The PDK used here is ASAP7 with modified .lib files: the timing, capacitance and power values were changed, while the .lef, .gds and wire RC files are unchanged. All results below are for the modified .lib, and differ from what the original PDK gives.

[config.mk]
export PLATFORM = asap7
export DESIGN_NAME = powlib_iparbiter_flat
export DESIGN_NICKNAME = d
export VERILOG_FILES = /design/src/rtl/powlib_iparbiter_if.sv /design/src/rtl/powlib_iparbiter.sv /design/src/flat_wrapper.sv
export SDC_FILE = /design/constraint.sdc
export NUM_CORES = 1
export LEC_CHECK = 0
export BC_NLDM_LIB_FILES = /design/modified/asap7sc7p5t_AO_RVT_FF_nldm_211120.lib /design/modified/asap7sc7p5t_INVBUF_RVT_FF_nldm_220122.lib /design/modified/asap7sc7p5t_OA_RVT_FF_nldm_211120.lib /design/modified/asap7sc7p5t_SIMPLE_RVT_FF_nldm_211120.lib /design/modified/asap7sc7p5t_SEQ_RVT_FF_nldm_220123.lib
export CORE_AREA = 0.8 0.8 12.1 12.3
export CORNER = BC
export DETAILED_ROUTE_END_ITERATION = 8
export DIE_AREA = 0 0 12.9 13.1
export DONT_BUFFER_PORTS = 1
export PLACE_DENSITY = 0.72
export SYNTH_ARGS = -nofsm -noshare
export SYNTH_HDL_FRONTEND = slang
export SYNTH_SLANG_ARGS = --single-unit
[constraint.sdc]
# times in ps, capacitances in fF
create_clock -name clk -period 390 [get_ports clk]
set_input_delay 97.5 -clock clk [delete_from_list [all_inputs] [get_ports clk]]
set_output_delay 97.5 -clock clk [all_outputs]
set_load 0.5 [all_outputs]
[src/rtl/powlib_iparbiter_if.sv]
// Handshake bundle between N intr0 requesters and one intr0 consumer.
// Carries no logic; slave is the arbiter's view, master the surrounding system's.
`ifndef POWLIB_BW
`define POWLIB_BW 8
`endif
`ifndef POWLIB_OPW
`define POWLIB_OPW 1
`endif

interface powlib_iparbiter_if #(
    parameter int B_BPD = 4,
    parameter int N     = 2
);
    localparam int B_WW = `POWLIB_BW*B_BPD + B_BPD + `POWLIB_OPW;
    localparam int B_SW = $clog2(N);

    logic [N*B_WW-1:0] wrdata;
    logic [N-1:0]      wrvld;
    logic [N-1:0]      wrrdy;
    logic [B_WW-1:0]   rddata;
    logic              rdvld;
    logic              rdrdy;
    logic [B_SW-1:0]   rdsel;

    modport slave (
        input  wrdata, wrvld, rdrdy,
        output wrrdy, rddata, rdvld, rdsel
    );

    modport master (
        output wrdata, wrvld, rdrdy,
        input  wrrdy, rddata, rdvld, rdsel
    );
endinterface

[src/rtl/powlib_iparbiter.sv]
// Round-robin N-to-1 intr0 arbiter with bounded burst tenure (B_MAX beats per grant).
// Latency: one cycle from acceptance to rdvld; sustains one beat per cycle.
// Backpressure: a full output stage with rdrdy low freezes all state and deasserts every wrrdy.
`ifndef POWLIB_BW
`define POWLIB_BW 8
`endif
`ifndef POWLIB_OPW
`define POWLIB_OPW 1
`endif

module powlib_iparbiter #(
    parameter int B_BPD = 4,
    parameter int N     = 2,
    parameter int B_MAX = 4
) (
    input logic            clk,
    input logic            rst,
    powlib_iparbiter_if.slave bus
);
    localparam int B_WW = `POWLIB_BW*B_BPD + B_BPD + `POWLIB_OPW;
    localparam int B_SW = $clog2(N);

    logic [B_WW-1:0] rddata_q;
    logic            rdvld_q;
    logic [B_SW-1:0] rdsel_q;
    logic [B_SW-1:0] cur;
    logic [3:0]      cnt;

    logic            ld;
    logic            gnt;
    logic            cont;
    logic [B_SW-1:0] sel;
    logic [N-1:0]    wrrdy_w;

    always_comb begin
        ld   = !rdvld_q || bus.rdrdy;
        cont = (cnt != 4'd0) && (cnt < 4'(B_MAX)) && bus.wrvld[cur];
        gnt  = |bus.wrvld;
        sel  = cur;
        if (!cont) begin
            // Walk from the farthest candidate back to cur+1 so the nearest valid
            // requester wins; cur itself (k==N) is considered last.
            for (int k = N; k >= 1; k--) begin
                if (bus.wrvld[(int'(cur) + k) % N]) begin
                    sel = B_SW'((int'(cur) + k) % N);
                end
            end
        end
    end

    always_comb begin
        wrrdy_w = '0;
        if (rst && ld && gnt) begin
            wrrdy_w[sel] = 1'b1;
        end
    end

    always_ff @(posedge clk or negedge rst) begin
        if (!rst) begin
            rddata_q <= '0;
            rdvld_q  <= 1'b0;
            rdsel_q  <= '0;
            cur      <= B_SW'(N-1);
            cnt      <= 4'd0;
        end else if (ld) begin
            if (gnt) begin
                rddata_q <= bus.wrdata[int'(sel)*B_WW +: B_WW];
                rdsel_q  <= sel;
                rdvld_q  <= 1'b1;
                cnt      <= cont ? cnt + 4'd1 : 4'd1;
                cur      <= sel;
            end else begin
                rdvld_q  <= 1'b0;
                cnt      <= 4'd0;
            end
        end
    end

    assign bus.wrrdy  = wrrdy_w;
    assign bus.rddata = rddata_q;
    assign bus.rdvld  = rdvld_q;
    assign bus.rdsel  = rdsel_q;
endmodule
[src/flat_wrapper.sv]
// flat-port wrapper written by rule: the top's interface ports become plain ports
module powlib_iparbiter_flat 
#(
    parameter int B_BPD = 4,
    parameter int N     = 2,
    parameter int B_MAX = 4
)
  (clk, rst, bus_wrdata, bus_wrvld, bus_rdrdy, bus_wrrdy, bus_rddata, bus_rdvld, bus_rdsel);
  powlib_iparbiter_if #(.B_BPD(B_BPD), .N(N)) bus_i ();
  input logic clk;
  input logic rst;
  input wire logic [$bits(bus_i.wrdata)-1:0] bus_wrdata;
  input wire logic [$bits(bus_i.wrvld)-1:0] bus_wrvld;
  input wire logic [$bits(bus_i.rdrdy)-1:0] bus_rdrdy;
  output wire logic [$bits(bus_i.wrrdy)-1:0] bus_wrrdy;
  output wire logic [$bits(bus_i.rddata)-1:0] bus_rddata;
  output wire logic [$bits(bus_i.rdvld)-1:0] bus_rdvld;
  output wire logic [$bits(bus_i.rdsel)-1:0] bus_rdsel;
  assign bus_i.wrdata = bus_wrdata;
  assign bus_i.wrvld = bus_wrvld;
  assign bus_i.rdrdy = bus_rdrdy;
  assign bus_wrrdy = bus_i.wrrdy;
  assign bus_rddata = bus_i.rddata;
  assign bus_rdvld = bus_i.rdvld;
  assign bus_rdsel = bus_i.rdsel;
  powlib_iparbiter #(.B_BPD(B_BPD), .N(N), .B_MAX(B_MAX)) u_core (.clk(clk), .rst(rst), .bus(bus_i));
endmodule
[asap7_excerpts/config.mk]
# From asap7/config.mk (excerpt)
# The design's config.mk overrides what is set with ?=.
export DONT_USE_CELLS          = *x1p*_ASAP7* *xp*_ASAP7*
export DONT_USE_CELLS          += SDF* ICG*
export MIN_ROUTING_LAYER       ?= M2
export MIN_CLK_ROUTING_LAYER   ?= M4
export MAX_ROUTING_LAYER       ?= M7
[asap7_excerpts/tech.lef]
# From asap7/lef/asap7_tech_1x_201209.lef (excerpt)
LAYER M2
  TYPE ROUTING ;
  DIRECTION HORIZONTAL ;
  WIDTH 0.018 ;
  PITCH 0.045 0.036 ;
END M2
LAYER M3
  TYPE ROUTING ;
  DIRECTION VERTICAL ;
  PITCH 0.036 ;
  WIDTH 0.018 ;
END M3
LAYER M4
  TYPE ROUTING ;
  DIRECTION HORIZONTAL ;
  PITCH 0.048 ;
  WIDTH 0.024 ;
END M4
LAYER M5
  TYPE ROUTING ;
  DIRECTION VERTICAL ;
  PITCH 0.048 ;
  WIDTH 0.024 ;
END M5
LAYER M6
  TYPE ROUTING ;
  DIRECTION HORIZONTAL ;
  PITCH 0.064 ;
  WIDTH 0.032 ;
END M6
LAYER M7
  TYPE ROUTING ;
  DIRECTION VERTICAL ;
  PITCH 0.064 ;
  WIDTH 0.032 ;
  TYPE ROUTING ;
  DIRECTION VERTICAL ;
END M7
# From asap7/lef/asap7sc7p5t_28_R_1x_220121a.lef (excerpt)
SITE asap7sc7p5t
  CLASS CORE ;
  SIZE 0.054 BY 0.270 ;
END asap7sc7p5t
[asap7_excerpts/setRC.tcl]
# From asap7/setRC.tcl (excerpt)
# Resistance in kohm and capacitance in fF, per um of wire. Final timing uses extracted values instead.
set_layer_rc -layer M2 -resistance 4.62311E-02 -capacitance 1.84542E-01
set_layer_rc -layer M3 -resistance 3.63251E-02 -capacitance 1.53955E-01
set_layer_rc -layer M4 -resistance 2.03083E-02 -capacitance 1.89434E-01
set_layer_rc -layer M5 -resistance 1.93005E-02 -capacitance 1.71593E-01
set_layer_rc -layer M6 -resistance 1.18619E-02 -capacitance 1.76146E-01
set_layer_rc -layer M7 -resistance 1.25311E-02 -capacitance 1.47030E-01
set_wire_rc -signal -resistance 3.23151E-02 -capacitance 1.73323E-01
set_wire_rc -clock -resistance 5.13971E-02 -capacitance 1.44549E-01
[asap7_excerpts/modified/cells.lib]
/* modified .lib (not the original values) */
/* An excerpt, not the whole library; the values are the modified ones that the flow read. Cells:
   for some kinds of gate, the type with the most instances after synthesis of run 1. Some cells of
   the worst setup path after layout of run 1 are included. Some of that path's arcs have their
   delay table, with only the index points near the path's slews and loads. Where several tables fit
   an arc's edges, the slowest sets its delay; tables that set no delay on this path are left out.
   The other tables are samples, cut to their first index points. All files have the units and
   conditions of the first. Other cells, attributes and tables are omitted. */
/* /design/modified/asap7sc7p5t_AO_RVT_FF_nldm_211120.lib (modified) */
library (asap7sc7p5t_AO_RVT_FF_nldm_211120) {
  delay_model : table_lookup;
  capacitive_load_unit (1,ff);
  leakage_power_unit : "1pW";
  time_unit : "1ps";
  voltage_unit : "1V";
  nom_voltage : 0.77;
  lu_table_template (delay_template_7x7_x1) {
    variable_1 : input_net_transition;
    variable_2 : total_output_net_capacitance;
  }
  power_lut_template (power_template_7x7_x1) {
    variable_1 : input_transition_time;
    variable_2 : total_output_net_capacitance;
  }
  cell (AO31x2_ASAP7_75t_R) {
    area : 0.23328;
    leakage_power () {
      value : 131.812;
    }
    pin (Y) {
      direction : output;
      function : "(A1 * A2 * A3) + (B)";
      internal_power () {
        related_pin : "B";
        when : "(!A1 * !A2 * !A3)";
        rise_power (power_template_7x7_x1) {
          index_1 ("5, 10");
          index_2 ("1.44, 2.88");
          values ( \
            "0.204316, 0.216778", \
            "0.190604, 0.201056" \
          );
        }
      }
    }
    pin (A1) {
      direction : input;
      capacitance : 1.07585;
      rise_capacitance : 1.06161;
      fall_capacitance : 1.07585;
    }
    pin (A2) {
      direction : input;
      capacitance : 1.00717;
      rise_capacitance : 1.00717;
      fall_capacitance : 1.00575;
    }
    pin (A3) {
      direction : input;
      capacitance : 0.998412;
      rise_capacitance : 0.998412;
      fall_capacitance : 0.997046;
    }
    pin (B) {
      direction : input;
      capacitance : 0.866495;
      rise_capacitance : 0.866495;
      fall_capacitance : 0.865902;
    }
  }
  cell (AOI221x1_ASAP7_75t_R) {
    area : 0.20412;
    pin (Y) {
      direction : output;
      function : "(!A1 * !B1 * !C) + (!A1 * !B2 * !C) + (!A2 * !B1 * !C) + (!A2 * !B2 * !C)";
      timing () {
        related_pin : "B1";
        timing_sense : negative_unate;
        timing_type : combinational;
        when : "(A1 * !A2 * B2 * !C)";
        cell_fall (delay_template_7x7_x1) {
          index_1 ("20, 40");
          index_2 ("2.88, 5.76");
          values ( \
            "28.2677, 42.0791", \
            "35.2847, 49.3532" \
          );
        }
      }
    }
    pin (A1) {
      direction : input;
      capacitance : 0.848827;
      rise_capacitance : 0.833984;
      fall_capacitance : 0.848827;
    }
    pin (A2) {
      direction : input;
      capacitance : 0.808847;
      rise_capacitance : 0.800164;
      fall_capacitance : 0.808847;
    }
    pin (B1) {
      direction : input;
      capacitance : 0.85091;
      rise_capacitance : 0.837348;
      fall_capacitance : 0.85091;
    }
    pin (B2) {
      direction : input;
      capacitance : 0.815362;
      rise_capacitance : 0.807315;
      fall_capacitance : 0.815362;
    }
    pin (C) {
      direction : input;
      capacitance : 0.829407;
      rise_capacitance : 0.829407;
      fall_capacitance : 0.828384;
    }
  }
}
/* /design/modified/asap7sc7p5t_INVBUF_RVT_FF_nldm_220122.lib (modified) */
library (asap7sc7p5t_INVBUF_RVT_FF_nldm_211120) {
  lu_table_template (delay_template_7x7_x1) {
    variable_1 : input_net_transition;
    variable_2 : total_output_net_capacitance;
  }
  cell (BUFx2_ASAP7_75t_R) {
    area : 0.0729;
    leakage_power () {
      value : 151.343;
    }
    pin (Y) {
      direction : output;
      function : "A";
      timing () {
        related_pin : "A";
        timing_sense : positive_unate;
        timing_type : combinational;
        cell_rise (delay_template_7x7_x1) {
          index_1 ("5, 10");
          index_2 ("1.44, 2.88, 5.76");
          values ( \
            "16.5546, 19.5381, 24.8285", \
            "18.5437, 21.5197, 26.8133" \
          );
        }
      }
    }
    pin (A) {
      direction : input;
      capacitance : 0.473174;
      rise_capacitance : 0.473174;
      fall_capacitance : 0.472899;
    }
  }
  cell (INVx1_ASAP7_75t_R) {
    area : 0.04374;
    leakage_power () {
      value : 30.6592;
    }
    pin (Y) {
      direction : output;
      function : "!A";
      timing () {
        related_pin : "A";
        timing_sense : negative_unate;
        timing_type : combinational;
        cell_rise (delay_template_7x7_x1) {
          index_1 ("5, 10, 20");
          index_2 ("0.72, 1.44");
          values ( \
            "6.58952, 9.09509", \
            "8.46473, 11.2287", \
            "11.1185, 14.7899" \
          );
        }
      }
    }
    pin (A) {
      direction : input;
      capacitance : 0.567484;
      rise_capacitance : 0.567453;
      fall_capacitance : 0.567484;
    }
  }
}
/* /design/modified/asap7sc7p5t_OA_RVT_FF_nldm_211120.lib (modified) */
library (asap7sc7p5t_OA_RVT_FF_nldm_211120) {
  lu_table_template (delay_template_7x7_x1) {
    variable_1 : input_net_transition;
    variable_2 : total_output_net_capacitance;
  }
  power_lut_template (power_template_7x7_x1) {
    variable_1 : input_transition_time;
    variable_2 : total_output_net_capacitance;
  }
  cell (OA211x2_ASAP7_75t_R) {
    area : 0.11664;
    pin (Y) {
      direction : output;
      function : "(A1 * B * C) + (A2 * B * C)";
      timing () {
        related_pin : "A2";
        timing_sense : positive_unate;
        timing_type : combinational;
        cell_fall (delay_template_7x7_x1) {
          index_1 ("40, 80");
          index_2 ("1.44, 2.88");
          values ( \
            "36.1254, 39.2206", \
            "45.5522, 48.8372" \
          );
        }
      }
    }
    pin (A1) {
      direction : input;
      capacitance : 0.660223;
      rise_capacitance : 0.6547;
      fall_capacitance : 0.660223;
    }
    pin (A2) {
      direction : input;
      capacitance : 0.695911;
      rise_capacitance : 0.695482;
      fall_capacitance : 0.695911;
    }
    pin (B) {
      direction : input;
      capacitance : 0.533161;
      rise_capacitance : 0.533161;
      fall_capacitance : 0.524955;
    }
    pin (C) {
      direction : input;
      capacitance : 0.545658;
      rise_capacitance : 0.545658;
      fall_capacitance : 0.535753;
    }
  }
  cell (OAI21x1_ASAP7_75t_R) {
    area : 0.11664;
    leakage_power () {
      value : 130.952;
    }
    pin (Y) {
      direction : output;
      function : "(!A1 * !A2) + (!B)";
      internal_power () {
        related_pin : "B";
        when : "(!A1 * A2)";
        rise_power (power_template_7x7_x1) {
          index_1 ("5, 10, 20");
          index_2 ("0.72, 1.44");
          values ( \
            "0.394531, 0.40216", \
            "0.385392, 0.389995", \
            "0.385501, 0.388994" \
          );
        }
      }
    }
    pin (A1) {
      direction : input;
      capacitance : 1.51184;
      rise_capacitance : 1.51184;
      fall_capacitance : 1.4944;
    }
    pin (A2) {
      direction : input;
      capacitance : 1.31628;
      rise_capacitance : 1.31468;
      fall_capacitance : 1.31628;
    }
    pin (B) {
      direction : input;
      capacitance : 1.68225;
      rise_capacitance : 1.68149;
      fall_capacitance : 1.68225;
    }
  }
}
/* /design/modified/asap7sc7p5t_SIMPLE_RVT_FF_nldm_211120.lib (modified) */
library (asap7sc7p5t_SIMPLE_RVT_FF_nldm_250407) {
  lu_table_template (delay_template_7x7) {
    variable_1 : input_net_transition;
    variable_2 : total_output_net_capacitance;
  }
  cell (AND3x1_ASAP7_75t_R) {
    area : 0.08748;
    cell_leakage_power : 88.9856;
    leakage_power () {
      value : 88.9856;
    }
    pin (Y) {
      direction : output;
      function : "(A * B * C)";
      timing () {
        related_pin : "A";
        timing_sense : positive_unate;
        timing_type : combinational;
        cell_rise (delay_template_7x7) {
          index_1 ("5, 10");
          index_2 ("0.72, 1.44");
          values ( \
            "15.0723, 17.522", \
            "16.2739, 18.7099" \
          );
        }
      }
    }
    pin (A) {
      direction : input;
      capacitance : 0.810119;
      rise_capacitance : 0.809003;
      fall_capacitance : 0.810119;
    }
    pin (B) {
      direction : input;
      capacitance : 0.759434;
      rise_capacitance : 0.759434;
      fall_capacitance : 0.745582;
    }
    pin (C) {
      direction : input;
      capacitance : 0.800317;
      rise_capacitance : 0.800317;
      fall_capacitance : 0.785513;
    }
  }
  cell (NAND2x1_ASAP7_75t_R) {
    area : 0.08748;
    cell_leakage_power : 97.8506;
    leakage_power () {
      value : 97.8506;
    }
    pin (Y) {
      direction : output;
      function : "(!A) + (!B)";
    }
    pin (A) {
      direction : input;
      capacitance : 0.906343;
      rise_capacitance : 0.906343;
      fall_capacitance : 0.87806;
    }
    pin (B) {
      direction : input;
      capacitance : 0.907662;
      rise_capacitance : 0.90631;
      fall_capacitance : 0.907662;
    }
  }
  cell (NAND2x2_ASAP7_75t_R) {
    area : 0.1458;
    pin (Y) {
      direction : output;
      function : "(!A) + (!B)";
      timing () {
        related_pin : "A";
        timing_sense : negative_unate;
        timing_type : combinational;
        cell_rise (delay_template_7x7) {
          index_1 ("40, 80, 160");
          index_2 ("2.88, 5.76, 11.52, 23.04");
          values ( \
            "22.0375, 28.0967, 37.8742, 55.2344", \
            "30.0013, 37.9666, 50.7779, 71.0866", \
            "41.9544, 52.4258, 69.1848, 96.0368" \
          );
        }
      }
    }
    pin (A) {
      direction : input;
      capacitance : 1.76324;
      rise_capacitance : 1.76324;
      fall_capacitance : 1.7104;
    }
    pin (B) {
      direction : input;
      capacitance : 1.86628;
      rise_capacitance : 1.86308;
      fall_capacitance : 1.86628;
    }
  }
  cell (NOR2x1_ASAP7_75t_R) {
    area : 0.08748;
    cell_leakage_power : 70.1855;
    leakage_power () {
      value : 70.1855;
    }
    pin (Y) {
      direction : output;
      function : "(!A * !B)";
      timing () {
        related_pin : "A";
        timing_sense : negative_unate;
        timing_type : combinational;
        cell_rise (delay_template_7x7) {
          index_1 ("5, 10, 20");
          index_2 ("0.72, 1.44");
          values ( \
            "6.31528, 8.07355", \
            "7.44964, 9.26403", \
            "8.91106, 11.0743" \
          );
        }
      }
    }
    pin (A) {
      direction : input;
      capacitance : 0.99139;
      rise_capacitance : 0.958003;
      fall_capacitance : 0.99139;
    }
    pin (B) {
      direction : input;
      capacitance : 1.00481;
      rise_capacitance : 1.00481;
      fall_capacitance : 1.00303;
    }
  }
  cell (OR2x2_ASAP7_75t_R) {
    area : 0.08748;
    cell_leakage_power : 106.799;
    leakage_power () {
      value : 106.799;
    }
    pin (Y) {
      direction : output;
      function : "(A) + (B)";
      timing () {
        related_pin : "A";
        timing_sense : positive_unate;
        timing_type : combinational;
        cell_rise (delay_template_7x7) {
          index_1 ("5, 10");
          index_2 ("1.44, 2.88, 5.76");
          values ( \
            "15.9977, 18.6357, 23.286", \
            "17.7457, 20.3768, 25.0358" \
          );
        }
      }
    }
    pin (A) {
      direction : input;
      capacitance : 0.499484;
      rise_capacitance : 0.488515;
      fall_capacitance : 0.499484;
    }
    pin (B) {
      direction : input;
      capacitance : 0.497677;
      rise_capacitance : 0.497677;
      fall_capacitance : 0.49718;
    }
  }
  cell (TIEHIx1_ASAP7_75t_R) {
    area : 0.04374;
    cell_leakage_power : 1.54807;
    leakage_power () {
      value : 1.54807;
    }
    pin (H) {
      direction : output;
      function : "1";
    }
  }
}
/* /design/modified/asap7sc7p5t_SEQ_RVT_FF_nldm_220123.lib (modified) */
library (asap7sc7p5t_SEQ_RVT_FF_nldm_220123) {
  lu_table_template (delay_template_7x7) {
    variable_1 : input_net_transition;
    variable_2 : total_output_net_capacitance;
  }
  power_lut_template (passive_power_template_7x1) {
    variable_1 : input_transition_time;
  }
  cell (DFFASRHQNx1_ASAP7_75t_R) {
    area : 0.37908;
    leakage_power () {
      value : 274.566;
    }
    pin (QN) {
      direction : output;
      function : "IQN";
      timing () {
        related_pin : "CLK";
        timing_sense : non_unate;
        timing_type : rising_edge;
        cell_fall (delay_template_7x7) {
          index_1 ("20, 40");
          index_2 ("5.76, 11.52, 23.04");
          values ( \
            "63.7665, 80.0756, 109.164", \
            "68.1192, 84.4383, 113.563" \
          );
        }
      }
    }
    pin (CLK) {
      direction : input;
      capacitance : 0.518247;
      rise_capacitance : 0.518247;
      fall_capacitance : 0.518047;
      internal_power () {
        when : "(!D * !RESETN * !SETN * !QN)";
        rise_power (passive_power_template_7x1) {
          index_1 ("5, 10, 20");
          values ( \
            "0.364605, 0.359329, 0.354219" \
          );
        }
      }
    }
    pin (D) {
      direction : input;
      capacitance : 0.642132;
      rise_capacitance : 0.642132;
      fall_capacitance : 0.639126;
    }
    pin (RESETN) {
      direction : input;
      capacitance : 0.826996;
      rise_capacitance : 0.826996;
      fall_capacitance : 0.824312;
    }
    pin (SETN) {
      direction : input;
      capacitance : 1.19939;
      rise_capacitance : 1.19697;
      fall_capacitance : 1.19939;
    }
    ff (IQN,IQNN) {
      clear : "!SETN";
      clocked_on : "CLK";
      next_state : "!D";
      preset : "!RESETN";
    }
  }
}
(results with the modified .lib)
; ---- After elaboration in Yosys (flattened, before gate mapping)
; Index checks and enable logic that the tools add are counted.
[totals]
regBits = 44
input_bits = 79
out_inout_bits = 41
word_cells = 45
[op_classes]
add_sub_neg = 3
n_mul = 1
magnitude_cmp = 6
shift = 1
n_mux = 17
n_bitwise = 2
n_reduce_logical = 10
[ops]
columns = operator, n
row1 = $shiftx A74 B32 Y37, 1
row2 = $mux W1, 13
row3 = $mux W4, 2
row4 = $mul A1 B6 Y7 const B, 1
row5 = $lt A2 B3 Y1 const B, 2
row6 = $logic_and A1 B1 Y1, 5
row7 = $add A4 B1 Y4 const B, 1
row8 = $lt A1 B2 Y1 const B, 2
row9 = $lt A4 B3 Y1 const B, 1
row10 = $reduce_bool A4 Y1, 1
row11 = $add A1 B1 Y1 const B, 2
row12 = $and A1 B1 Y1 const A, 2
row13 = $mux W2, 1
row14 = $reduce_and A2 Y1, 1
row15 = $reduce_or A2 Y1, 1
row16 = $demux W1 S1, 1
row17 = $ge A1 B1 Y1 const B, 1
row18 = $logic_not A1 Y1, 1
row19 = $logic_or A1 B1 Y1, 1

; ---- Logic depth before layout (Yosys ltp)
; Gate-level depths: netlist of run 1.
[depth]
ltp_word = 13
depth_mapped = 7
ltp_nobuf = 4

; ---- Least setup slack after synthesis of run 1
; Ideal clock, no wire load.
[synth_timing]
kind = input-to-output
startpoint = input bus_wrvld[1]
endpoint = output bus_wrrdy[0]
arrival_time_ps = 216.5
required_time_ps = 292.5
slack_ps = 76.0
path_stages = 6
n_path_buf = 3
path_cell_list = BUFx6f -> AND2x2 -> AOI221x1 -> BUFx3 -> BUFx6f -> OA211x2
[synth_between]
elab_chain_cells = 11
word_cells_on_any_way = 20
cone_classes = order compare: 2 / mux: 14 / reduce/logical: 4
[synth_lines]
columns = item, line
row1 = from (decl), flat_wrapper.sv:13  ; input wire logic [$bits(bus_i.wrvld)-1:0] bus_wrvld;
row2 = $mux W1 (implied by the code) (3 in a row), powlib_iparbiter.sv:44  ; if (bus.wrvld[(int'(cur) + k) % N]) begin
row3 = $mux W1 (2 in a row), powlib_iparbiter.sv:44
row4 = $mux W1, powlib_iparbiter.sv:40  ; if (!cont) begin
row5 = $lt A1 B2 Y1 (implied by the code) or $ge A1 B1 Y1 (tied branches), powlib_iparbiter.sv:54  ; wrrdy_w[sel] = 1'b1;
row6 = $logic_and A1 B1 Y1 (implied by the code), powlib_iparbiter.sv:54
row7 = $mux W1 (implied by the code), powlib_iparbiter.sv:54
row8 = $demux W1 S1, powlib_iparbiter.sv:54
row9 = $mux W2 (*), powlib_iparbiter.sv:53  ; if (rst && ld && gnt) begin
row10 = to (decl), flat_wrapper.sv:15  ; output wire logic [$bits(bus_i.wrrdy)-1:0] bus_wrrdy;
; Every way passes the cells marked *; elsewhere a longest branch is shown, timed or not. The select of a mux whose other input is x is not followed.

; ---- Worst setup path in the final report of run 1
[layout_timing]
startpoint = register u_core.cnt[0]
endpoint = output bus_wrrdy[0]
[layout_between]
elab_chain_cells = 9
word_cells_on_any_way = 11
cone_classes = order compare: 3 / mux: 4 / reduce/logical: 4
[layout_lines]
columns = item, line
row1 = from (decl), powlib_iparbiter.sv:27  ; logic [3:0] cnt;
row2 = from (signal assigned), powlib_iparbiter.sv:70  ; cnt <= cont ? cnt + 4'd1 : 4'd1;
row3 = $lt A4 B3 Y1 or $reduce_bool A4 Y1 (tied branches), powlib_iparbiter.sv:37  ; cont = (cnt != 4'd0) && (cnt < 4'(B_MAX)) && bus.wrvld[cur];
row4 = $logic_and A1 B1 Y1 (*) (2 in a row), powlib_iparbiter.sv:37
row5 = $mux W1 (*), powlib_iparbiter.sv:40
row6 = $lt A1 B2 Y1 (implied by the code) or $ge A1 B1 Y1 (tied branches), powlib_iparbiter.sv:54
row7 = $logic_and A1 B1 Y1 (implied by the code), powlib_iparbiter.sv:54
row8 = $mux W1 (implied by the code), powlib_iparbiter.sv:54
row9 = $demux W1 S1 (*), powlib_iparbiter.sv:54
row10 = $mux W2 (*), powlib_iparbiter.sv:53
; Every way passes the cells marked *; elsewhere a longest branch is shown, timed or not.

; ---- Use of the excerpt's cells after synthesis of run 1
[synth_cells_by_type]
columns = cell_type, n, total_area_um2
row1 = INVx1, 80, 3.499
row2 = DFFASRHQNx1, 43, 16.300
row3 = OAI21x1, 38, 4.432
row4 = OR2x2, 38, 3.324
row5 = AO31x2, 37, 8.631
row6 = NAND2x1, 37, 3.237
row7 = BUFx2, 13, 0.948
row8 = AND3x1, 2, 0.175
row9 = NOR2x1, 2, 0.175
row10 = AOI221x1, 1, 0.204
row11 = NAND2x2, 1, 0.146
row12 = OA211x2, 1, 0.117
row13 = TIEHIx1, 1, 0.044
row14 = other types (16), 81, 14.332
row15 = total, 375, 55.564

; ---- Cell delays on the worst setup path of the routed design of run 1
; Loads are pin plus wire capacitance. Wire resistance can move a delay away from a plain table lookup.
[layout_launch]
kind = reg-to-output
launch_clk_at_ps = 54.8
[layout_arcs]
columns = cell_type, arc, edge_in_out, input_wire_delay_ps, in_slew_ps, fanout, load_fF, cell_delay_ps
row1 = DFFASRHQNx1, CLK -> QN, rise -> fall, 0.0, 24.7, 5, 6.25, 66.0
row2 = NAND2x2, A -> Y, fall -> rise, 0.3, 46.2, 5, 6.22, 30.2
row3 = AOI221x1, B1 -> Y, rise -> fall, 0.8, 35.9, 4, 3.18, 35.2
row4 = OA211x2, A2 -> Y, fall -> fall, 0.2, 54.9, 1, 0.89, 38.4
[layout_path_end]
arrival_time_ps = 226.1
required_time_ps = 292.5
slack_ps = 66.4

(results with the modified .lib)
==> out/metrics.yaml, run 1 <==
status: "completed"
cts_hold_buffers: 0
drive_above_1_share_pct: 35.0
syn-cell-area_um2: 55.6
synthXorXnorAreaFrac_pct: 0
fin_ws_ps: 66.4
drtPass1Iterations: 4
avgRoutedWirePerCell_um: 2.13
rsz0062_at_grt: "no"
yosysSeqAreaShare_pct: 29.3
slew_violations: 0
avgViaCountPerCell: 6.76
drt-m2-wl_um: 366
start_kind: "flip-flop"
grt_use_m3_pct: 15.5
m2_usage_pct: 15.5
period_needed_ps: 324
std_cell_rows: 42
numCtsBuffers: 5
die_height_um: 13.1
synth_compound_area_share_pct: 41.4
power-per-cell-area_nw_per_um2: 12400
ys_warn_count: 1
drv_cap: 0
crit_required_ps: 293
synthCells: 375
initial_core_util_pct: 43.4
synth_fa_ha_area_share_pct: 0
top_usage_layer: "M2"
grt-ovfl-total: 0
max-vdd-ir-drop_uv: 5440
grt.total_usage_pct: 7.44
synth_comb_area_leader: "compound AO/OA/AOI/OAI gates"
syn2layout_area_growth_pct: 2.44
root_buffer: "BUFx4"
cts_tree: "done"
vias: 3231
drt_iter0_drc: 60
postLayoutCellArea_um2: 56.9
hpwl_um: 722
timing.setup.critical_path_class: "flip-flop to output port"
synth-seq-cells: 43
die_area_um2: 169
htree_levels: 2
layout_common_cells: "INVx1, DFFASRHQNx1, TIEHIx1"
place.gp.congestion: 0.534
grt_pass1_vias: 3334
syn_avg_cell_area_um2: 0.148
clk_latency_ps: 55
pre_cts_ws_ps: 116
io_pins: 120
synthSimpleGateAreaFrac_pct: 14.2
fill_cells: 626
core-area_um2: 128
hold_viol: 0
fin_nets: 473
drc: 0
routed_wl_um: 1020
layout_commonest_cell: "INVx1"
cp_max_fo: 5
wl_m3_um: 493
finalClockSkew_ps: 3.56
grt_pass1_wl_um: 1600
maxSlewHeadroom_pct: 40.9
min_path_type: "primary input to async pin"
m4WireLength_um: 101
multiInputGateArea_um2: 31.0
worst_pin_slew_ps: 189
io_buffer_count: 0
crit_arrival_ps: 226
finish.utilization_pct: 44.5
cts_setup_buffers: 0
yosysUniqueCellTypes: 29
die_w_um: 12.9
fin_setup_tns_ps: 0
clkSinkCount: 43
grt_util_m4_pct: 2.69
final-setup-viol-count: 0
hold_slack_ps: 20.6
clk_path_buf_depth: 2
max_freq_mhz: 3090
worstSetupEndpointType: "output port"
placed_area_um2: 56.0
cts-resized-gates: 0
clk_pin_slew_ps: 25
ant_nets: 0
seqCellArea_um2: 16.3
diodes: 0
grt_max_degree: 46
power_leakage_uw: 0.0310
fin_crit_sh_pct: 83.0
[state kept, by name (all words and copies together), names as in the netlist]
register and cells:
u_core.bus.rddata 37, u_core.cnt 3, u_core.bus.rdsel 1, u_core.bus.rdvld 1, u_core.cur 1
[final timing paths]
| path | from | end | slack, ps | depth (start not counted) |
|---|---|---|---|---|
| max in group asynchronous | rst | u_core.cur | 346 | 0 |
| min in group clk | u_core.bus.rdsel | u_core.bus.rdsel | 43 | 1 |
| worst max register to register | u_core.cnt[0] | u_core.bus.rddata[0] | 130 | 5 |
| worst min register to register | u_core.bus.rdsel | u_core.bus.rdsel | 43 | 1 |
| worst max-delay path | u_core.cnt[0] | bus_wrrdy[0] | 66 | 3 |
| worst min-delay path | rst | u_core.bus.rddata[35] | 21 | 0 |
[cell type report]
type,count,area share (%)
Multi-Input combinational cell,212,54.4
Sequential cell,43,28.6
Inverter,80,6.15
Tap cell,84,4.30
Tie cell,43,3.30
Clock buffer,7,1.64
Timing Repair Buffer,9,1.59
[cells in the mapped netlist]
library cell / number / area (um2)
AND3x1: 2 / 0.175
BUFx6f: 12 / 1.75
OR2x2: 38 / 3.32
NOR2x1: 2 / 0.175
OA21x2: 1 / 0.102
TIEHIx1: 1 / 0.0437
OR3x1: 2 / 0.175
AO21x1: 3 / 0.262
AND2x2: 1 / 0.0875
AO32x1: 1 / 0.117
DFFASRHQNx1: 43 / 16.3
OA22x2: 1 / 0.146
OAI22x1: 3 / 0.437
NAND3x2: 1 / 0.292
BUFx12f: 5 / 1.31
BUFx2: 13 / 0.948
INVx1: 80 / 3.50
NAND2x2: 1 / 0.146
AOI221x1: 1 / 0.204
AND2x4: 1 / 0.146
NAND3x1: 1 / 0.160
OAI21x1: 38 / 4.43
AO211x2: 1 / 0.233
OA31x2: 37 / 8.09
OA211x2: 1 / 0.117
AOI21x1: 2 / 0.233
NAND2x1: 37 / 3.24
AO31x2: 37 / 8.63
BUFx3: 9 / 0.787
[worst max-delay path, stage by stage, from the launching register on]
cell and delay (ps):
DFFASRHQNx1 66, NAND2x2 30, AOI221x1 35, OA211x2 38
[stage by stage]
step,cells,total power (uW)
after global placement,471,591
after CTS,478,712
after detailed placement,471,595
after global routing,478,733
after floorplan,417,614
final,478,706
[power breakdown]
group | switching, uW | leakage (uW) | total, uW | internal [uW]
combinational | 178 | 0.0225 | 328 | 150
clock | 53.2 | 0.00136 | 119 | 65.7
sequential | 30.5 | 0.00713 | 259 | 228
total | 262 | 0.0310 | 706 | 444
[kinds of logic (layout without fill, tap and decap cells)]
family | after synthesis | in the layout
AOI/OAI and AO/OA | 126 | 126
other | 1 | 43
DFF | 43 | 43
and+or+nand+nor | 86 | 86
buffers and inverters | 119 | 96
[layer usage]
metal	part of all wire [%]	vias up
M2	36	1738
M1	-	1213
M4	9.9	72
M6	0	0
M3	48	208
M5	5.5	0
M7	0	-
No activity file was read; power rests on OpenSTA's default activity.
==> run 2: changes to the inputs <==
--- a/config.mk
+++ b/config.mk
@@ -5,13 +5,14 @@
 export SDC_FILE = /design/constraint.sdc
 export NUM_CORES = 1
 export LEC_CHECK = 0
+export ABC_AREA = 1
 export BC_NLDM_LIB_FILES = /design/modified/asap7sc7p5t_AO_RVT_FF_nldm_211120.lib /design/modified/asap7sc7p5t_INVBUF_RVT_FF_nldm_220122.lib /design/modified/asap7sc7p5t_OA_RVT_FF_nldm_211120.lib /design/modified/asap7sc7p5t_SIMPLE_RVT_FF_nldm_211120.lib /design/modified/asap7sc7p5t_SEQ_RVT_FF_nldm_220123.lib
-export CORE_AREA = 0.8 0.8 12.1 12.3
+export CORE_AREA = 0.8 0.8 11.2 11.4
 export CORNER = BC
 export DETAILED_ROUTE_END_ITERATION = 8
-export DIE_AREA = 0 0 12.9 13.1
+export DIE_AREA = 0 0 12 12.2
 export DONT_BUFFER_PORTS = 1
-export PLACE_DENSITY = 0.72
+export PLACE_DENSITY = 0.74
 export SYNTH_ARGS = -nofsm -noshare
 export SYNTH_HDL_FRONTEND = slang
 export SYNTH_SLANG_ARGS = --single-unit
==> constraint.sdc (replaced) <==
# times in ps, capacitances in fF
create_clock -name clk -period 280 [get_ports clk]
set_input_delay 70 -clock clk [delete_from_list [all_inputs] [get_ports clk]]
set_output_delay 70 -clock clk [all_outputs]
set_load 0.5 [all_outputs]
(results with the modified .lib)
==> run 2 against run 1 <==
- register-to-register slack got worse by 120 ps
- critical path depth rose by 4
- combinational power rose by 130%
- via count fell by 7.0%
- non-clock buffer count rose by 8
- global-route usage rose by 0.078 points
- clock power rose by 33%
- first-iteration DRC count fell by 37%
- die area fell by 13%
- synthesized cell count fell by 1.9%
- critical path type unchanged
==> out/metrics.yaml, run 2 <==
status: "completed"
vias: 3005
synth_fa_ha_area_share_pct: 0
io_pins: 120
synth_comb_area_leader: "simple AND/OR/NAND/NOR gates"
crit_required_ps: 210
critical_path.top_delay_family: "flip-flops"
clk_latency_ps: 52
core-area_um2: 109
synth-seq-cells: 43
start_kind: "flip-flop"
grt.total_usage_pct: 7.52
die_area_um2: 146
synth.most_common_cell: "NOR2x1"
fin_setup_tns_ps: 0
crit_chain: "INVx2 > NOR2x1 > NOR2x1 > AOI21x1 > NOR2x1 > NOR2x1 > AND2x2"
min_path_type: "primary input to flip-flop"
final-setup-viol-count: 0
diodes: 0
drt_iter0_drc: 38
worst_pin_slew_ps: 193
synth.top_cells.by_area: "DFFASRHQNx1, NOR2x1, NOR3x1"
clk_pin_slew_ps: 41
switching_share_pct: 43.4
fin_ws_ps: 3.80
max-vdd-ir-drop_uv: 9950
hpwl_um: 645
period_needed_ps: 276
finalClockSkew_ps: 3.43
synthXorXnorAreaFrac_pct: 0
cpMostUsedCell: "NOR2x1"
crit_arrival_ps: 206
die_w_um: 12
root_buffer: "BUFx2"
largest_reg_flops: 37
place.gp.congestion: 0.532
grt_max_degree: 44
path_buf_inv: 1
drv_cap: 0
ys_warn_count: 1
slew_violations: 0
worstSetupEndpointType: "output port"
cts-resized-gates: 0
avgViaCountPerCell: 6.17
p_comb_share_pct: 55.1
fill_cells: 567
p_sw_uw: 588
p_int_uw: 766
placed_area_um2: 49.4
finish.utilization_pct: 46.7
yosysUniqueCellTypes: 21
numCtsBuffers: 5
syn_avg_cell_area_um2: 0.128
pwr-share-seq_pct: 33.2
syn2layout_area_growth_pct: 8.30
routed_wl_um: 881
wl_m3_um: 419
synthSimpleGateAreaFrac_pct: 30.6
grt_pass1_vias: 3055
fin_nets: 487
fin_crit_sh_pct: 98.6
synth_ff_type: "DFFASRHQNx1"
std_cell_rows: 39
async_reset_ff_share_pct: 100
clkSinkCount: 43
avgRoutedWirePerCell_um: 1.81
hold_viol: 0
drtPass1Iterations: 3
pre_cts_ws_ps: 45.2
drive_above_1_share_pct: 8.56
power_leakage_uw: 0.0313
drc: 0
die_height_um: 12.2
yosysTopAreaCell: "DFFASRHQNx1"
cp_max_fo: 7
initial_core_util_pct: 43.1
io_buffer_count: 0
pwr-share-clk_pct: 11.7
total_power_uw: 1350
slowest_stage: "DFFASRHQNx1"
postLayoutCellArea_um2: 51.0
max_freq_mhz: 3620
synth_compound_area_share_pct: 20.5
synth_commonest_cells: "NOR2x1, INVx1, DFFASRHQNx1"
crit_path_max_incr_delay_ps: 70
yosysSeqAreaShare_pct: 34.6
ant_nets: 0
layout_common_cells: "NOR2x1, INVx1, DFFASRHQNx1, TIEHIx1, AOI21x1"
grt_pass1_wl_um: 1430
grt-ovfl-total: 0
layout_commonest_cell: "NOR2x1"
synthCells: 368
timing.setup.critical_path_class: "flip-flop to output port"
rsz0062_at_grt: "yes"
m4WireLength_um: 81
maxSlewHeadroom_pct: 39.8
clk_path_buf_depth: 2
power-per-cell-area_nw_per_um2: 26600
syn-cell-area_um2: 47.1
htree_levels: 2
drt-m2-wl_um: 309
synth_top_cell_area_share_pct: 34.6
cts_tree: "done"
-- run 2: timing repair --
action                                  CTS  global route
setup buffers                             5             2
endpoints found under the hold margin    43             0
pin swaps                                 3             3
endpoints found under the setup margin    2             2
hold buffers                              1             0
-- run 2: power groups by stage --
| stage | Sequential [uW] | Combinational [uW] | Clock [uW] |
|---|---|---|---|
| 2_1_floorplan | 449 | 710 | 0 |
| 3_3_place_gp | 459 | 701 | 0 |
| 3_5_place_dp | 460 | 712 | 0 |
| 4_1_cts | 450 | 740 | 162 |
| 5_1_grt | 455 | 786 | 170 |
| 6_report | 450 | 745 | 158 |
-- run 2: final cells by class --
| class | instances | area, um2 | area share [%] |
|---|---|---|---|
| multi-input combinational | 215 | 24.2 | 47.4 |
| sequential | 43 | 16.3 | 32.0 |
| inverter | 83 | 3.67 | 7.21 |
| tap | 78 | 2.27 | 4.46 |
| tie | 43 | 1.88 | 3.69 |
| timing repair buffer | 17 | 1.76 | 3.46 |
| clock buffer | 7 | 0.831 | 1.63 |
| clock inverter | 1 | 0.0729 | 0.143 |
-- run 2: stage by stage --
step	cells	hold slack, ps
global placement	471	52.0
CTS	485	7.35
global route	487	3.89
floorplan	410	42.9
finish	487	9.47
detailed placement	471	52.2
-- run 2: final timing paths --
path	start	end	slack, ps	cells past startpoint
max	u_core.cur	bus_wrrdy[1]	4	7
min	bus_wrdata[49]	u_core.bus.rddata[12]	9	2
max reg2reg	u_core.cur	u_core.bus.rddata[1]	7	10
min reg2reg	u_core.bus.rddata[35]	u_core.bus.rddata[35]	52	3
max in group asynchronous	rst	u_core.cur	159	1
min in group asynchronous	rst	u_core.bus.rddata[12]	52	1
-- run 2: cells by family after synthesis --
family,count (synthesis)
flip-flops,43
AND/OR/NAND/NOR,132
AO/OA/AOI/OAI,83
other,1
buffers and inverters,109
-- run 2: per-layer routing --
layer  up-vias  share of wire [%]  GRT usage (%)
M7           -                  0              0
M6           0                  0              0
M5           0                7.9           3.61
M4          80                9.2           3.24
M3         190                 48           14.9
M2        1579                 35           15.2
M1        1156                  -              -
==> run 3: changes to the inputs <==
--- a/config.mk
+++ b/config.mk
@@ -5,12 +5,11 @@
 export SDC_FILE = /design/constraint.sdc
 export NUM_CORES = 1
 export LEC_CHECK = 0
-export ABC_AREA = 1
 export BC_NLDM_LIB_FILES = /design/modified/asap7sc7p5t_AO_RVT_FF_nldm_211120.lib /design/modified/asap7sc7p5t_INVBUF_RVT_FF_nldm_220122.lib /design/modified/asap7sc7p5t_OA_RVT_FF_nldm_211120.lib /design/modified/asap7sc7p5t_SIMPLE_RVT_FF_nldm_211120.lib /design/modified/asap7sc7p5t_SEQ_RVT_FF_nldm_220123.lib
-export CORE_AREA = 0.8 0.8 11.2 11.4
+export CORE_AREA = 0.8 0.8 12.1 12.3
 export CORNER = BC
 export DETAILED_ROUTE_END_ITERATION = 8
-export DIE_AREA = 0 0 12 12.2
+export DIE_AREA = 0 0 12.9 13.1
 export DONT_BUFFER_PORTS = 1
 export PLACE_DENSITY = 0.74
 export SYNTH_ARGS = -nofsm -noshare
(results with the modified .lib)
==> run 3 against run 2 <==
- routed wire length is 20% higher
- first-iteration DRC count rose by 68%
- power is 26% lower
- design area grew 14%
- sequential cell count is the same
- clock-buffer cell count is 1 higher
- die area grew 15%
==> out/metrics.yaml, run 3 (same netlist as run 1, synthesis figures left out) <==
initial_core_util_pct: 43.4
drive_above_1_share_pct: 37.1
rsz0062_at_grt: "no"
start_kind: "flip-flop"
p_int_uw: 624
power_leakage_uw: 0.0336
crit_chain: "AND2x4 > AO32x2 > OA211x2"
cts-resized-gates: 0
status: "completed"
cp_max_fo: 5
layout_common_cells: "INVx1, DFFASRHQNx1, TIEHIx1"
hold_viol: 0
diodes: 0
slowest_stage: "DFFASRHQNx1"
crit_path_max_incr_delay_ps: 58
fin_nets: 485
io_pins: 120
avgRoutedWirePerCell_um: 2.15
switching_share_pct: 37.6
path_buf_inv: 0
seqCellArea_um2: 16.3
fin_crit_sh_pct: 97.0
worstSetupEndpointType: "output port"
critical_path.top_delay_family: "compound AO/OA/AOI/OAI gates"
clk_latency_ps: 55
grt-ovfl-total: 0
root_buffer: "BUFx4"
fin_setup_tns_ps: 0
ant_nets: 0
std_cell_rows: 42
syn2layout_area_growth_pct: 4.78
finalClockSkew_ps: 3.24
hold_slack_ps: 19.4
fill_cells: 653
maxSlewHeadroom_pct: 41.4
multiInputGateArea_um2: 31.0
hpwl_um: 779
grt.total_usage_pct: 7.74
avgViaCountPerCell: 6.79
die_height_um: 13.1
max-vdd-ir-drop_uv: 7390
crit_required_ps: 210
numCtsBuffers: 5
grt_pass1_wl_um: 1640
min_path_type: "primary input to flip-flop"
largest_reg_flops: 37
clk_pin_slew_ps: 24
drtPass1Iterations: 3
timing.setup.critical_path_class: "flip-flop to output port"
grt_max_degree: 44
p_comb_share_pct: 48.5
clk_path_buf_depth: 2
core-area_um2: 128
drt_iter0_drc: 64
slew_violations: 0
die_w_um: 12.9
grt_pass1_vias: 3440
power-per-cell-area_nw_per_um2: 17200
drv_cap: 0
io_buffer_count: 0
crit_arrival_ps: 201
cts_tree: "done"
layout_commonest_cell: "INVx1"
die_area_um2: 169
place.gp.congestion: 0.540
vias: 3333
final-setup-viol-count: 0
p_sw_uw: 376
period_needed_ps: 271
htree_levels: 2
pwr-share-seq_pct: 35.6
clkSinkCount: 43
max_freq_mhz: 3680
drc: 0
routed_wl_um: 1060
pwr-share-clk_pct: 15.9
worst_pin_slew_ps: 187
==> run 3: cell count changes in the layout (fill, tap and decap cells not counted), moves of 5 or more <==
| cell | change |
|---|---|
| AOI21x1 | -37 |
| NOR2x1 | -82 |
| NAND2x1 | +33 |
| BUFx4 | +6 |
| BUFx2 | -5 |
| OA31x2 | +37 |
| AO31x2 | +37 |
| OR2x2 | +38 |
| NOR3x1 | -37 |
==> run 3: path summary, 6_finish.rpt <==
check,endpoint,from,slack [ps],cells after the start
max,bus_wrrdy[0],u_core.cur,9,3
min,u_core.bus.rdvld,bus_wrvld[1],19,1
max reg2reg,u_core.bus.rddata[5],u_core.cnt[2],36,6
min reg2reg,u_core.bus.rdsel,u_core.bus.rdsel,44,1
max in group asynchronous,u_core.cur,rst,162,1
min in group asynchronous,u_core.bus.rddata[15],rst,54,1
==> run 3: routing by layer <==
| metal | global-route usage [%] | part of all wire, % | wire [um] | vias to the layer above |
|---|---|---|---|---|
| M1 | - | - | - | 1238 |
| M4 | 2.48 | 8.1 | 85 | 71 |
| M3 | 16.7 | 51 | 533 | 181 |
| M2 | 15.6 | 36 | 376 | 1843 |
| M7 | 0 | 0 | 0 | - |
| M5 | 2.84 | 5.7 | 60 | 0 |
| M6 | 0 | 0 | 0 | 0 |
==> run 3: timing repair <==
item,4_1_cts,5_1_grt
setup buffers,3,0
setup endpoints to repair,2,1
hold buffers,1,0
endpoints found under the hold margin,43,0
pin swaps,1,1
==> run 3: power by group through the flow <==
stage	logic [uW]	registers, uW	clock network, uW
CTS	489	357	161
global route	508	361	168
finish	485	356	159
floorplan	500	355	0
global placement	468	365	0
detailed placement	474	366	0
==> run 3: area by class of cell <==
| type | count | area share, % |
|---|---|---|
| Multi-Input combinational cell | 212 | 53.2 |
| Timing Repair Buffer | 21 | 3.83 |
| Sequential cell | 43 | 28.0 |
| Inverter | 80 | 6.01 |
| Tie cell | 43 | 3.23 |
| Tap cell | 84 | 4.21 |
| Clock buffer | 8 | 1.55 |
==> run 3: per-stage QoR <==
step	utilization, %	cells	area [um2]	setup WS (ps)	total power (uW)
floorplan	-	417	57.4	21.0	855
global placement	44.5	479	57.0	34.0	833
detailed placement	44.5	479	57.0	28.7	840
CTS	45.5	491	58.2	5.14	1010
global route	45.5	491	58.2	1.92	1040
finish	45.5	491	58.2	8.52	1000
